**src/rtl/fifo_wr_arbiter.sv**
```systemverilog
// fifo_wr_arbiter: round-robin arbiter that shares one FIFO write port
// between N requesters. The owner of a grant may write up to MAX_BURST words
// before priority rotates to the next index. The FIFO full flag stalls the
// burst in place.
// Optional build macro FIFO_WR_ARB_STATS_EN adds a saturating stall counter.
// Without the macro, stall_cnt is tied to zero.
module fifo_wr_arbiter #(
  parameter int DW        = 32,
  parameter int N         = 4,
  parameter int MAX_BURST = 4
) (
  input  logic            clk,
  input  logic            rst,
  input  logic [N-1:0]    req,
  input  logic [N*DW-1:0] req_data,
  output logic [N-1:0]    ack,
  output logic [N-1:0]    gnt,
  output logic [DW-1:0]   fifo_din,
  output logic            fifo_wen,
  input  logic            fifo_full,
  output logic            busy,
  output logic [15:0]     stall_cnt
);

  localparam int IW = (N > 1) ? $clog2(N) : 1;
  localparam int BW = (MAX_BURST > 1) ? $clog2(MAX_BURST) : 1;
  localparam logic [BW-1:0] LAST_BEAT = BW'(MAX_BURST - 1);

  typedef enum logic {
    IDLE  = 1'b0,
    BURST = 1'b1
  } state_t;

  state_t        state_q, state_d;
  logic [IW-1:0] rr_ptr_q, rr_ptr_d;
  logic [IW-1:0] gnt_idx_q, gnt_idx_d;
  logic [BW-1:0] beat_cnt_q, beat_cnt_d;

  logic [DW-1:0] slice_w [N];
  logic [IW-1:0] found_idx;
  logic [IW-1:0] next_idx;
  logic [IW:0]   cand_sum;
  logic          found;
  logic          sel_req;

  // Split the flat request data bus into one word per requester.
  genvar gi;
  generate
    for (gi = 0; gi < N; gi++) begin : g_slice
      assign slice_w[gi] = req_data[gi*DW +: DW];
    end
  endgenerate

  assign sel_req  = req[gnt_idx_q];
  assign next_idx = (gnt_idx_q == IW'(N - 1)) ? '0 : gnt_idx_q + 1'b1;

  // Find the first requester at or after rr_ptr, wrapping modulo N.
  always_comb begin
    found_idx = rr_ptr_q;
    found     = 1'b0;
    cand_sum  = '0;
    for (int k = 0; k < N; k++) begin
      cand_sum = {1'b0, rr_ptr_q} + (IW+1)'(k);
      if (cand_sum >= (IW+1)'(N)) begin
        cand_sum = cand_sum - (IW+1)'(N);
      end
      if (!found && req[cand_sum[IW-1:0]]) begin
        found_idx = cand_sum[IW-1:0];
        found     = 1'b1;
      end
    end
  end

  // Next-state and output logic; write strobes depend combinationally on req and full.
  always_comb begin
    state_d    = state_q;
    rr_ptr_d   = rr_ptr_q;
    gnt_idx_d  = gnt_idx_q;
    beat_cnt_d = beat_cnt_q;
    gnt        = '0;
    ack        = '0;
    fifo_wen   = 1'b0;
    fifo_din   = '0;
    busy       = 1'b0;
    case (state_q)
      IDLE: begin
        if (found) begin
          gnt_idx_d  = found_idx;
          beat_cnt_d = '0;
          state_d    = BURST;
        end
      end
      BURST: begin
        busy           = 1'b1;
        gnt[gnt_idx_q] = 1'b1;
        fifo_din       = slice_w[gnt_idx_q];
        if (!sel_req) begin
          // Owner released the grant: rotate without writing.
          state_d  = IDLE;
          rr_ptr_d = next_idx;
        end else if (!fifo_full) begin
          fifo_wen       = 1'b1;
          ack[gnt_idx_q] = 1'b1;
          if (beat_cnt_q == LAST_BEAT) begin
            state_d  = IDLE;
            rr_ptr_d = next_idx;
          end else begin
            beat_cnt_d = beat_cnt_q + 1'b1;
          end
        end
        // Otherwise full stalls the burst: state, count and grant are held.
      end
      default: state_d = IDLE;
    endcase
  end

  // Arbiter state registers.
  always_ff @(posedge clk or posedge rst) begin
    if (rst) begin
      state_q    <= IDLE;
      rr_ptr_q   <= '0;
      gnt_idx_q  <= '0;
      beat_cnt_q <= '0;
    end else begin
      state_q    <= state_d;
      rr_ptr_q   <= rr_ptr_d;
      gnt_idx_q  <= gnt_idx_d;
      beat_cnt_q <= beat_cnt_d;
    end
  end

`ifdef FIFO_WR_ARB_STATS_EN
  logic [15:0] stall_cnt_q;
  logic [15:0] stall_cnt_d;

  assign stall_cnt_d = (state_q == BURST && sel_req && fifo_full && stall_cnt_q != 16'hFFFF)
                       ? stall_cnt_q + 16'd1 : stall_cnt_q;

  // Count cycles lost to FIFO full while a burst owner is waiting; saturates.
  always_ff @(posedge clk or posedge rst) begin
    if (rst) begin
      stall_cnt_q <= '0;
    end else begin
      stall_cnt_q <= stall_cnt_d;
    end
  end

  assign stall_cnt = stall_cnt_q;
`else
  assign stall_cnt = 16'h0000;
`endif

endmodule

```
**config.mk**
```make
export PLATFORM = ihp-sg13g2
export DESIGN_NAME = fifo_wr_arbiter
export DESIGN_NICKNAME = d
export VERILOG_FILES = /design/src/rtl/fifo_wr_arbiter.sv
export SDC_FILE = /design/constraint.sdc
export NUM_CORES = 1
export LEC_CHECK = 0
export BUFFER_PORTS_ARGS = -buffer_cell sg13g2_buf_4
export CORE_UTILIZATION = 39
export CTS_BUF_LIST = sg13g2_buf_4 sg13g2_buf_8
export CTS_CLUSTER_DIAMETER = 40
export CTS_CLUSTER_SIZE = 4
export DETAILED_ROUTE_END_ITERATION = 16
export PLACE_DENSITY = 0.84
export SYNTH_ARGS = -nofsm -noshare
export SYNTH_HDL_FRONTEND = slang
export SYNTH_SLANG_ARGS = --single-unit
```
**constraint.sdc**
```tcl
create_clock -name clk -period 1.05 [get_ports clk]
set_input_delay 0.21 -clock clk [delete_from_list [all_inputs] [get_ports clk]]
set_output_delay 0.21 -clock clk [all_outputs]
set_load 0.05 [all_outputs]
```
### Word level (Yosys, flattened, before mapping)

Index checks and enable logic that the tools add are counted.

| word-level totals | value |
|---|---|
| register bits after elaboration | 7 |
| output and inout port bits | 58 |
| word-level logic and storage cells | 94 |

| cells by class | value |
|---|---|
| add/subtract/negate cells | 9 |
| magnitude comparators | 11 |
| equal/unequal tests | 8 |
| muxes and demuxes | 50 |
| bitwise operators | 2 |
| reductions and logical operators | 10 |

Operators by type and width:

| cell | count |
|---|---|
| $mux W32 | 3 |
| $bmux W32 S2 | 1 |
| $mux W2 | 16 |
| $mux W1 | 18 |
| $mux W4 | 4 |
| $lt A2 B3 Y1 const B | 5 |
| $ge A3 B3 Y1 const B | 4 |
| $bmux W1 S2 | 5 |
| $ne A2 B2 Y1 const B | 4 |
| $sub A2 B1 Y2 const B | 4 |
| $add A2 B2 Y3 const B | 2 |
| $add A2 B1 Y2 const B | 2 |
| $eq A2 B2 Y1 const B | 2 |
| $logic_and A1 B1 Y1 | 4 |
| $ne A2 B1 Y1 const B | 2 |
| $pmux W2 S2 | 1 |
| $reduce_and A4 Y1 | 1 |
| $add A2 B1 Y3 const B | 1 |
| $ge A2 B3 Y1 const B | 1 |
| $logic_not A1 Y1 | 3 |
| $not A2 Y3 | 1 |
| $reduce_and A3 Y1 | 1 |
| $demux W1 S2 | 1 |
| $ge A2 B1 Y1 const B | 1 |
| 3 further kinds | 3 |

### Logic depth before layout (Yosys ltp)

Gate-level depths: netlist of run 1.

| depth | value |
|---|---|
| depth in word-level cells | 16 |
| depth in mapped cells | 6 |
| gate-level depth less buffers | 5 |

### Worst setup path before layout of run 1

No wires, ideal clock.

| timing path | value |
|---|---|
| kind | register -> output |
| start point | register state_q |
| end point | output port ack[0] |
| arrival time | 1.249 ns |
| required time | 0.840 ns |
| path slack | -0.409 ns |
| stages on the path, launching flop included | 4 |
| path through | dfrbpq_1 -> buf_2 -> nand2b_1 -> nor4_1 |

| on the way | value |
|---|---|
| longest elaborated chain between the ends | 1 |

Ends and longest elaborated chain:

| item | RTL line | RTL |
|---|---|---|
| start, declared | 34 | `state_t state_q, state_d;` |
| start signal, assigned | 125 | `state_q <= state_d;` |
| $mux W4 | 85 | `case (state_q)` |
| end, declared | 16 | `output logic [N-1:0] ack,` |

Every way passes these cells.

### Worst setup path after layout of run 1

| timing path | value |
|---|---|
| start point | register gnt_idx_q[0] |
| end point | output port fifo_din[12] |

| on the way | value |
|---|---|
| longest elaborated chain between the ends | 5 |

Ends and longest elaborated chain:

| item | RTL line | RTL |
|---|---|---|
| start, declared | 36 | `logic [IW-1:0] gnt_idx_q, gnt_idx_d;` |
| start signal, assigned | 127 | `gnt_idx_q <= gnt_idx_d;` |
| $not A2 Y3 (implied by the code) | 96 | `fifo_din = slice_w[gnt_idx_q];` |
| $bmux W32 S2 | 96 |  |
| $mux W32 (implied by the code) (2 in series) | 96 |  |
| $mux W32 | 85 |  |
| end, declared | 18 | `output logic [DW-1:0] fifo_din,` |

Every way passes these cells. The select of a mux whose other input is x is not followed.

==> impl_metrics.py, run 1 <==
metrics = {
    "worst_setup_path": {
        "max_stage_delay_ps": 220,
        "cp_common_cell": "buf_8",
        "worstPathArrival_ps": 980,
        "cp_slowest_cell": "dfrbpq_2",
        "cp_max_fo": 5,
        "worstSetupPathType": "reg2out",
        "crit_path_end_kind": "output pin",
        "path_cells": "buf_8, buf_8, mux4_1, and2_1, buf_4",
        "cp.required_ps": 840,
        "critPathBufInv": 3,
        "critPathTopFamily": "buffers and inverters",
        "crit_path_start_kind": "register",
    },
    "clock_tree": {
        "clock_sinks": 7,
        "cts_max_path_buffers": 2,
        "clockRootBuffer": "buf_4",
        "cts-buffers-inserted": 3,
        "postCtsHoldBufs": 0,
        "worstSkewPairLatency_ps": 160,
        "htree_levels": 1,
        "clk_pin_slew_ps": 30,
        "cts_tree": "done",
    },
    "route": {
        "wl_per_cell_um": 34.4,
        "wl_metal2_um": 6770,
        "drt_pre_antenna_iters": 4,
        "initialDrtViolationCount": 122,
        "route.metal3.wl_um": 5150,
        "route.detailed.drc": 0,
        "antenna_left": 0,
        "num_vias": 1887,
        "avgViaCountPerCell": 5.26,
        "routed_wl_um": 12400,
        "wl_metal4_um": 443,
    },
    "die": {
        "coreArea_sq_um": 6670,
        "die_w_um": 119,
        "tap-cell-count": 0,
        "fp-row-count": 21,
        "dieArea_sq_um": 14200,
        "die_h_um": 119,
        "start_util_pct": 41.6,
        "io_pins": 193,
    },
    "hold_path": {
        "hp-class": "reg2reg",
    },
    "layout": {
        "final_common_cell": "buf_4",
        "syn_to_final_growth_pct": 114,
        "fin_area_sq_um": 5920,
        "most-common-layout-cells": "buf_4, mux4_1, buf_8",
        "final_cells": 359,
        "diodes": 0,
        "layout-drive-gt1-share_pct": 59.9,
        "nNetsFinal": 495,
    },
    "pwr": {
        "clkPwrFrac_pct": 2.4,
        "power.density_nw_per_um2": 1210,
        "switching_share_pct": 42.8,
        "seq_power_share_pct": 9.3,
        "switchingPower_mw": 3.07,
        "intPower_mw": 4.10,
        "ir_worst_vdd_mv": 48.1,
        "p_leak_nw": 135,
        "combPwrFrac_pct": 88.3,
    },
    "run_status": {
        "status": "finished with violations",
        "violations": "negative setup slack",
    },
    "sta": {
        "tightest_slew_ps": 266,
        "fmax_mhz": 839,
        "period_minus_slack_ps": 1190,
        "fanout_violations": 0,
        "fin_crit_sh_pct": 114,
        "fin_tns_setup_ps": -4160,
        "rsz0062_at_grt": "true",
        "fin_skew_ps": 1.77,
        "hold_violations": 0,
        "finalWorstSetupSlack_ps": -142,
        "setup_viol": 43,
        "relSlewSlack_pct": 89.4,
        "slew_violations": 0,
    },
    "synth": {
        "synthDistinctLibCells": 28,
        "ys_ff_latch": 7,
        "ys_warn_count": 1,
        "yosysTopAreaCell": "mux4_1",
        "ys.flop_type": "dfrbpq_1",
        "synth_area_leaders": "mux4_1, dfrbpq_1, and2_1, buf_1, buf_8",
        "syn-instance-count": 166,
        "yosysTopAreaCellShare_pct": 44.0,
        "yosysSeqAreaShare_pct": 12.4,
        "syn_area_sq_um": 2770,
        "avgSynthCellArea_sq_um": 16.7,
    },
    "global_routing": {
        "grt_overflow_total": 0,
        "grt_start_max_net_pins": 9,
        "antenna_found_initial": 0,
        "first_global_vias": 2082,
        "grt_pass1_wl_um": 17100,
        "grt_use_total_pct": 11.4,
    },
    "placed_design": {
        "place.gp.congestion": 0.626,
        "place_inst": 352,
        "place_area_sq_um": 5530,
        "post-dp-hpwl_um": 11000,
        "port_buffers": 176,
    },
    "job": {
        "cap_violations": 0,
    },
}
==> synth_stat cells (2+ instances only) <==
cell type  instances
buf_2              3
nand2b_1           3
buf_8              4
a21oi_1            6
nor2_1            11
nand2_1            3
mux2_1             4
mux4_1            32
inv_1              7
a22oi_1            2
buf_4              2
nor4_1             2
buf_1             21
or2_1              3
and2_1            32
dfrbpq_1           7
and4_1             2
nand3_1            2
o21ai_1            5
nor3_1             3
nor2b_1            5
==> tightest hold or removal path, cell delays in order (launching register included) <==
cell      delay, ps
dfrbpq_1        190
a21oi_1          50
nor2_1           30
==> repair_timing <==
action                                 CTS  global route
endpoints found under the hold margin    0             0
cloned                                   0             0
gates resized for setup                 28            10
pin swaps                                2             1
setup buffers                            3             0
setup endpoints to repair               41            43
==> routing by layer <==
layer	vias to the layer above	track usage (%)	part of all wire [%]
Metal1	1005	-	-
Metal2	823	30.0	55
Metal3	59	16.7	42
Metal4	0	0.766	3.6
Metal5	-	0	0
==> power groups by stage <==
stage                     Combinational (mW)  Sequential (mW)  Clock, mW
after detailed placement                5.64            0.656          0
after global routing                    6.59            0.686      0.189
after global placement                  5.58            0.655          0
after CTS                               6.12            0.666      0.172
final                                   6.33            0.668      0.171
after floorplan                         3.85            0.620          0
==> sequential cells by signal, indices dropped and copies added, names as in the netlist <==
signal and count:
state_q 1, gnt_idx_q 2, rr_ptr_q 2, beat_cnt_q 2
==> stage by stage <==
| stage | hold WS [ps] | power [mW] | util, % | worst slack [ps] |
|---|---|---|---|---|
| 2_1_floorplan | 272 | 4.47 | - | -102 |
| 3_3_place_gp | 292 | 6.24 | 83.0 | 22.7 |
| 3_5_place_dp | 295 | 6.29 | 83.0 | 10.9 |
| 4_1_cts | 305 | 6.96 | 87.3 | -133 |
| 5_1_grt | 333 | 7.46 | 88.8 | -194 |
| 6_report | 307 | 7.17 | 88.8 | -142 |
==> layout make-up <==
cell class	instances	area [sq um]
sequential	7	348
clock buffer	3	43.5
timing repair buffer	204	3240
clock inverter	1	5.44
inverter	7	39.9
tie	16	116
fill	195	746
multi-input combinational	121	2130
==> cells by family (layout without fill, tap and decap cells) <==
| logic type | after synthesis | count (layout) | share of synthesized area [%] |
|---|---|---|---|
| AND/OR/NAND/NOR | 70 | 70 | 23.1 |
| other | 1 | 16 | 0.262 |
| AO/OA/AOI/OAI | 14 | 14 | 4.84 |
| multiplexers | 36 | 36 | 46.6 |
| buffers and inverters | 37 | 215 | 12.3 |
| flip-flops | 7 | 7 | 12.4 |
| XOR/XNOR | 1 | 1 | 0.524 |
==> worst paths after layout <==
kind | startpoint | endpoint | slack, ps | cells after the start
setup / recovery | gnt_idx_q[0]$_DFFE_PP0P_ | fifo_din[12] | -140 | 5
hold / removal | beat_cnt_q[1]$_DFFE_PP0P_ | beat_cnt_q[1]$_DFFE_PP0P_ | 310 | 2
setup reg to reg | gnt_idx_q[0]$_DFFE_PP0P_ | beat_cnt_q[0]$_DFFE_PP0P_ | -30 | 7
max in group asynchronous | rst | state_q$_DFF_PP0_ | 620 | 2
min in group asynchronous | rst | gnt_idx_q[1]$_DFFE_PP0P_ | 400 | 2
hold reg to reg | beat_cnt_q[1]$_DFFE_PP0P_ | beat_cnt_q[1]$_DFFE_PP0P_ | 310 | 2
(Power assumes the default switching activity.)
==> run 2, diff against run 1 <==
--- a/config.mk
+++ b/config.mk
@@ -12,6 +12,7 @@
 export CTS_CLUSTER_SIZE = 4
 export DETAILED_ROUTE_END_ITERATION = 16
 export PLACE_DENSITY = 0.84
+export RECOVER_POWER = 50
 export SYNTH_ARGS = -nofsm -noshare
 export SYNTH_HDL_FRONTEND = slang
 export SYNTH_SLANG_ARGS = --single-unit
==> impl_metrics.py, run 2 (same netlist as run 1, synthesis figures left out) <==
metrics = {
    "run_status": {
        "status": "finished with violations",
        "violations": "negative setup slack",
    },
    "layout": {
        "nFillCells": 195,
        "most-common-layout-cells": "buf_4, mux4_1, buf_8",
        "nNetsFinal": 495,
        "syn_to_final_growth_pct": 114,
        "reg_top3": "beat_cnt_q: 2 flops, gnt_idx_q: 2 flops, rr_ptr_q: 2 flops",
        "final_common_cell": "buf_4",
        "layout-drive-gt1-share_pct": 59.6,
        "final_core_util_pct": 88.8,
        "diodes": 0,
    },
    "route": {
        "route.detailed.drc": 0,
        "initialDrtViolationCount": 112,
        "drt_pre_antenna_iters": 4,
        "avgViaCountPerCell": 5.25,
        "wl_metal2_um": 6780,
        "num_vias": 1886,
        "maxUsedRoutingLayer": "Metal4",
        "routed_wl_um": 12400,
        "antenna_left": 0,
        "wl_metal4_um": 426,
        "wl_per_cell_um": 34.4,
        "route.metal3.wl_um": 5150,
    },
    "sta": {
        "period_minus_slack_ps": 1190,
        "rsz0062_at_grt": "true",
        "hold_violations": 0,
        "fin_crit_sh_pct": 114,
        "fmax_mhz": 839,
        "slew_violations": 0,
        "fin_tns_setup_ps": -4150,
        "finalWorstSetupSlack_ps": -142,
        "relSlewSlack_pct": 89.2,
        "fanout_violations": 0,
        "fin_hold_ws_ps": 307,
        "fin_skew_ps": 1.77,
        "setup_viol": 43,
        "tightest_slew_ps": 270,
    },
    "clock_tree": {
        "clock_sinks": 7,
        "worstSkewPairLatency_ps": 160,
        "postCtsHoldBufs": 0,
        "htree_levels": 1,
        "cts-buffers-inserted": 3,
        "cts_tree": "done",
        "cts_max_path_buffers": 2,
        "clockRootBuffer": "buf_4",
        "clk_pin_slew_ps": 30,
    },
    "worst_setup_path": {
        "cp_max_fo": 5,
        "cp.required_ps": 840,
        "cp_slowest_cell": "dfrbpq_2",
        "critPathTopFamily": "buffers and inverters",
        "worstPathArrival_ps": 980,
        "path_cells": "buf_8, buf_8, mux4_1, and2_1, buf_4",
        "cp_common_cell": "buf_8",
        "max_stage_delay_ps": 220,
        "crit_path_start_kind": "register",
        "crit_path_end_kind": "output pin",
        "critPathBufInv": 3,
        "worstSetupPathType": "reg2out",
    },
    "die": {
        "io_pins": 193,
        "die_w_um": 119,
        "start_util_pct": 41.6,
        "tap-cell-count": 0,
        "coreArea_sq_um": 6670,
        "fp-row-count": 21,
        "dieArea_sq_um": 14200,
        "die_h_um": 119,
    },
    "job": {
        "cap_violations": 0,
    },
    "global_routing": {
        "grt_pass1_wl_um": 17100,
        "grt_overflow_total": 0,
        "first_global_vias": 2082,
        "grt_use_total_pct": 11.4,
        "antenna_found_initial": 0,
        "grt_start_max_net_pins": 9,
    },
    "placed_design": {
        "post-place-ws_ps": 10.9,
        "post-dp-hpwl_um": 11000,
        "place.gp.congestion": 0.626,
        "port_buffers": 176,
    },
    "hold_path": {
        "hp-class": "reg2reg",
    },
    "pwr": {
        "power_mw": 7.17,
        "ir_worst_vdd_mv": 48.1,
        "p_leak_nw": 135,
        "power.density_nw_per_um2": 1210,
    },
}
## run 2: cell count changes in the layout (fill, tap and decap cells not counted), sizes merged
cell / before / now
dlygate4sd2: 0 / 1
buf: 207 / 206
## run 2: repair_timing
action,in CTS,in global routing
setup buffers,3,0
setup endpoints to repair,41,43
pin swaps,2,1
gates resized for setup,28,10
## run 2: report_power, final
part	total, mW	internal, mW	switching [mW]
Sequential	0.668	0.549	0.118
Combinational	6.33	3.45	2.89
Clock	0.171	0.107	0.0637
## run 2: worst paths after layout
kind,slack (ps),from,to,cells past startpoint
max,-140,gnt_idx_q[0]$_DFFE_PP0P_,fifo_din[12],5
min,310,beat_cnt_q[1]$_DFFE_PP0P_,beat_cnt_q[1]$_DFFE_PP0P_,2
max reg2reg,-30,gnt_idx_q[0]$_DFFE_PP0P_,beat_cnt_q[0]$_DFFE_PP0P_,7
min reg2reg,310,beat_cnt_q[1]$_DFFE_PP0P_,beat_cnt_q[1]$_DFFE_PP0P_,2
max in group asynchronous,480,rst,state_q$_DFF_PP0_,2
min in group asynchronous,540,rst,gnt_idx_q[1]$_DFFE_PP0P_,2
## run 2: cell type report
type                       count  area [sq um]  share of cell area [%]
inverter                       7          39.9                   0.674
timing repair buffer         204          3240                    54.7
clock buffer                   3          43.5                   0.735
sequential                     7           348                    5.88
multi-input combinational    121          2130                    36.0
clock inverter                 1          5.44                  0.0919
tie                           16           116                    1.96
## run 2: per-layer routing
layer   vias to the layer above  global-route usage, %
Metal1                     1005                      -
Metal2                      824                   30.0
Metal3                       57                   16.7
Metal4                        0                  0.766
Metal5                        -                      0
## run 2: worst reg2reg max path: cells and delay by family (launching register included)
family	cells	stage delay, ps
buffers and inverters	3	410
AND/OR/NAND/NOR	3	280
flip-flops	1	220
AO/OA/AOI/OAI	1	70
## run 2: through the flow
stage                     instances  cell area [sq um]
final                           359               5920
after global routing            359               5920
after CTS                       359               5820
after detailed placement        352               5530
after global placement          352               5530
after floorplan                 181               2940
==> run 3, diff against run 2 <==
--- a/config.mk
+++ b/config.mk
@@ -6,6 +6,7 @@
 export NUM_CORES = 1
 export LEC_CHECK = 0
 export BUFFER_PORTS_ARGS = -buffer_cell sg13g2_buf_4
+export CORE_MARGIN = 35
 export CORE_UTILIZATION = 39
 export CTS_BUF_LIST = sg13g2_buf_4 sg13g2_buf_8
 export CTS_CLUSTER_DIAMETER = 40
==> impl_metrics.py, run 3 (same netlist as run 1, synthesis figures left out) <==
metrics = {
    "placed_design": {
        "post-place-ws_ps": -9.18,
        "post-dp-hpwl_um": 14500,
        "port_buffers": 176,
        "place.gp.congestion": 0.633,
    },
    "sta": {
        "fin_hold_ws_ps": 316,
        "fanout_violations": 0,
        "hold_violations": 0,
        "setup_viol": 41,
        "fin_skew_ps": 2.86,
        "tightest_slew_ps": 262,
        "rsz0062_at_grt": "true",
        "fmax_mhz": 805,
        "fin_crit_sh_pct": 118,
        "finalWorstSetupSlack_ps": -192,
        "relSlewSlack_pct": 89.6,
        "slew_violations": 0,
        "period_minus_slack_ps": 1240,
    },
    "global_routing": {
        "grt_overflow_total": 0,
        "antenna_found_initial": 0,
        "grt_start_max_net_pins": 9,
        "grt_use_total_pct": 8.91,
        "grt_pass1_wl_um": 21700,
        "first_global_vias": 2092,
    },
    "pwr": {
        "power.density_nw_per_um2": 1290,
        "intPower_mw": 4.59,
        "clkPwrFrac_pct": 2.3,
        "power_mw": 8.08,
        "switching_share_pct": 43.2,
        "switchingPower_mw": 3.49,
        "seq_power_share_pct": 8.4,
        "ir_worst_vdd_mv": 15.6,
        "combPwrFrac_pct": 89.2,
        "p_leak_nw": 133,
    },
    "worst_setup_path": {
        "cp_slowest_cell": "mux4_1",
        "crit_path_start_kind": "register",
        "critPathBufInv": 3,
        "path_cells": "buf_8, buf_8, mux4_1, and2_1, buf_8",
        "critPathTopFamily": "buffers and inverters",
        "max_stage_delay_ps": 240,
        "crit_path_end_kind": "output pin",
        "worstPathArrival_ps": 1030,
        "cp.required_ps": 840,
        "worstSetupPathType": "reg2out",
        "cp_max_fo": 6,
        "r2r_setup_slack_ps": -70,
        "worst-path-stages": 5,
        "r2r_cells": 8,
        "cp_common_cell": "buf_8",
    },
    "hold_path": {
        "hp-class": "reg2reg",
        "min_path_cells": 2,
    },
    "clock_tree": {
        "clk_pin_slew_ps": 40,
        "postCtsHoldBufs": 0,
        "cts_max_path_buffers": 2,
        "cts-buffers-inserted": 3,
        "clock_sinks": 7,
        "htree_levels": 1,
        "cts_tree": "done",
        "worstSkewPairLatency_ps": 170,
        "clockRootBuffer": "buf_4",
    },
    "die": {
        "tap-cell-count": 0,
        "io_pins": 193,
        "fp-row-count": 21,
        "coreArea_sq_um": 6670,
        "dieArea_sq_um": 23800,
        "start_util_pct": 41.6,
        "die_w_um": 154,
        "die_h_um": 154,
    },
    "layout": {
        "nFillCells": 130,
        "nNetsFinal": 501,
        "final_common_cell": "buf_4",
        "syn_to_final_growth_pct": 126,
        "multi_input_area_sq_um": 2160,
        "diodes": 0,
        "reg_top3": "beat_cnt_q: 2 flops, gnt_idx_q: 2 flops, rr_ptr_q: 2 flops",
        "final-seq-area_sq_um": 348,
        "layout-drive-gt1-share_pct": 62.5,
        "most-common-layout-cells": "buf_4, buf_8, mux4_1",
    },
    "run_status": {
        "violations": "negative setup slack",
        "status": "finished with violations",
    },
    "route": {
        "wl_metal4_um": 830,
        "antenna_left": 0,
        "routed_wl_um": 18600,
        "initialDrtViolationCount": 151,
        "route.detailed.drc": 0,
        "route.metal3.wl_um": 7950,
        "maxUsedRoutingLayer": "Metal5",
        "num_vias": 2312,
        "wl_metal2_um": 9850,
        "drt_pre_antenna_iters": 4,
        "avgViaCountPerCell": 6.33,
        "wl_per_cell_um": 51.0,
    },
    "job": {
        "cap_violations": 0,
    },
}
run 3: what timing repair did:
action	4_1_cts	5_1_grt
cloned	0	0
pin swaps	3	5
resized for setup	49	18
setup buffers	6	6
endpoints found under the setup margin	41	45
run 3: worst paths after layout:
check                                          start                   endpoint
setup / recovery            gnt_idx_q[0]$_DFFE_PP0P_               fifo_din[12]
hold / removal             beat_cnt_q[1]$_DFFE_PP0P_  beat_cnt_q[1]$_DFFE_PP0P_
setup reg to reg            gnt_idx_q[0]$_DFFE_PP0P_  beat_cnt_q[0]$_DFFE_PP0P_
hold reg to reg            beat_cnt_q[1]$_DFFE_PP0P_  beat_cnt_q[1]$_DFFE_PP0P_
max in group asynchronous                        rst  beat_cnt_q[0]$_DFFE_PP0P_
min in group asynchronous                        rst          state_q$_DFF_PP0_
run 3: per-layer routing:
metal / up-vias / GRT usage [%]
Metal4: 2 / 0.442
Metal1: 1022 / -
Metal2: 1173 / 22.0
Metal3: 115 / 14.1
Metal5: - / 0
run 3: power groups by stage:
stage	logic [mW]	registers, mW	clock network, mW
floorplan	3.85	0.620	0
global placement	5.73	0.651	0
detailed placement	5.81	0.657	0
CTS	6.69	0.668	0.191
global route	7.40	0.695	0.199
finish	7.21	0.681	0.189
run 3: through the flow:
stage	std cells	cell area (sq um)	TNS [ps]	util [%]
global placement	349	5550	0	83.3
finish	365	6260	-5170	93.9
global route	365	6260	-6640	93.9
CTS	359	6050	-4620	90.7
floorplan	181	2940	-225	-
detailed placement	349	5550	-24.7	83.3
run 3: worst reg2reg max path, delay by kind of cell, from the launching register on:
family	cells	stage delay [ps]
AO/OA/AOI/OAI	1	110
AND/OR/NAND/NOR	3	330
buffers and inverters	4	340
flip-flops	1	210
run 3: final cells by class:
class	instances	area share, %
Multi-Input combinational cell	121	34.5
Timing Repair Buffer	210	56.6
Tie cell	16	1.86
Sequential cell	7	5.57
Clock inverter	1	0.0870
Clock buffer	3	0.696
Inverter	7	0.725
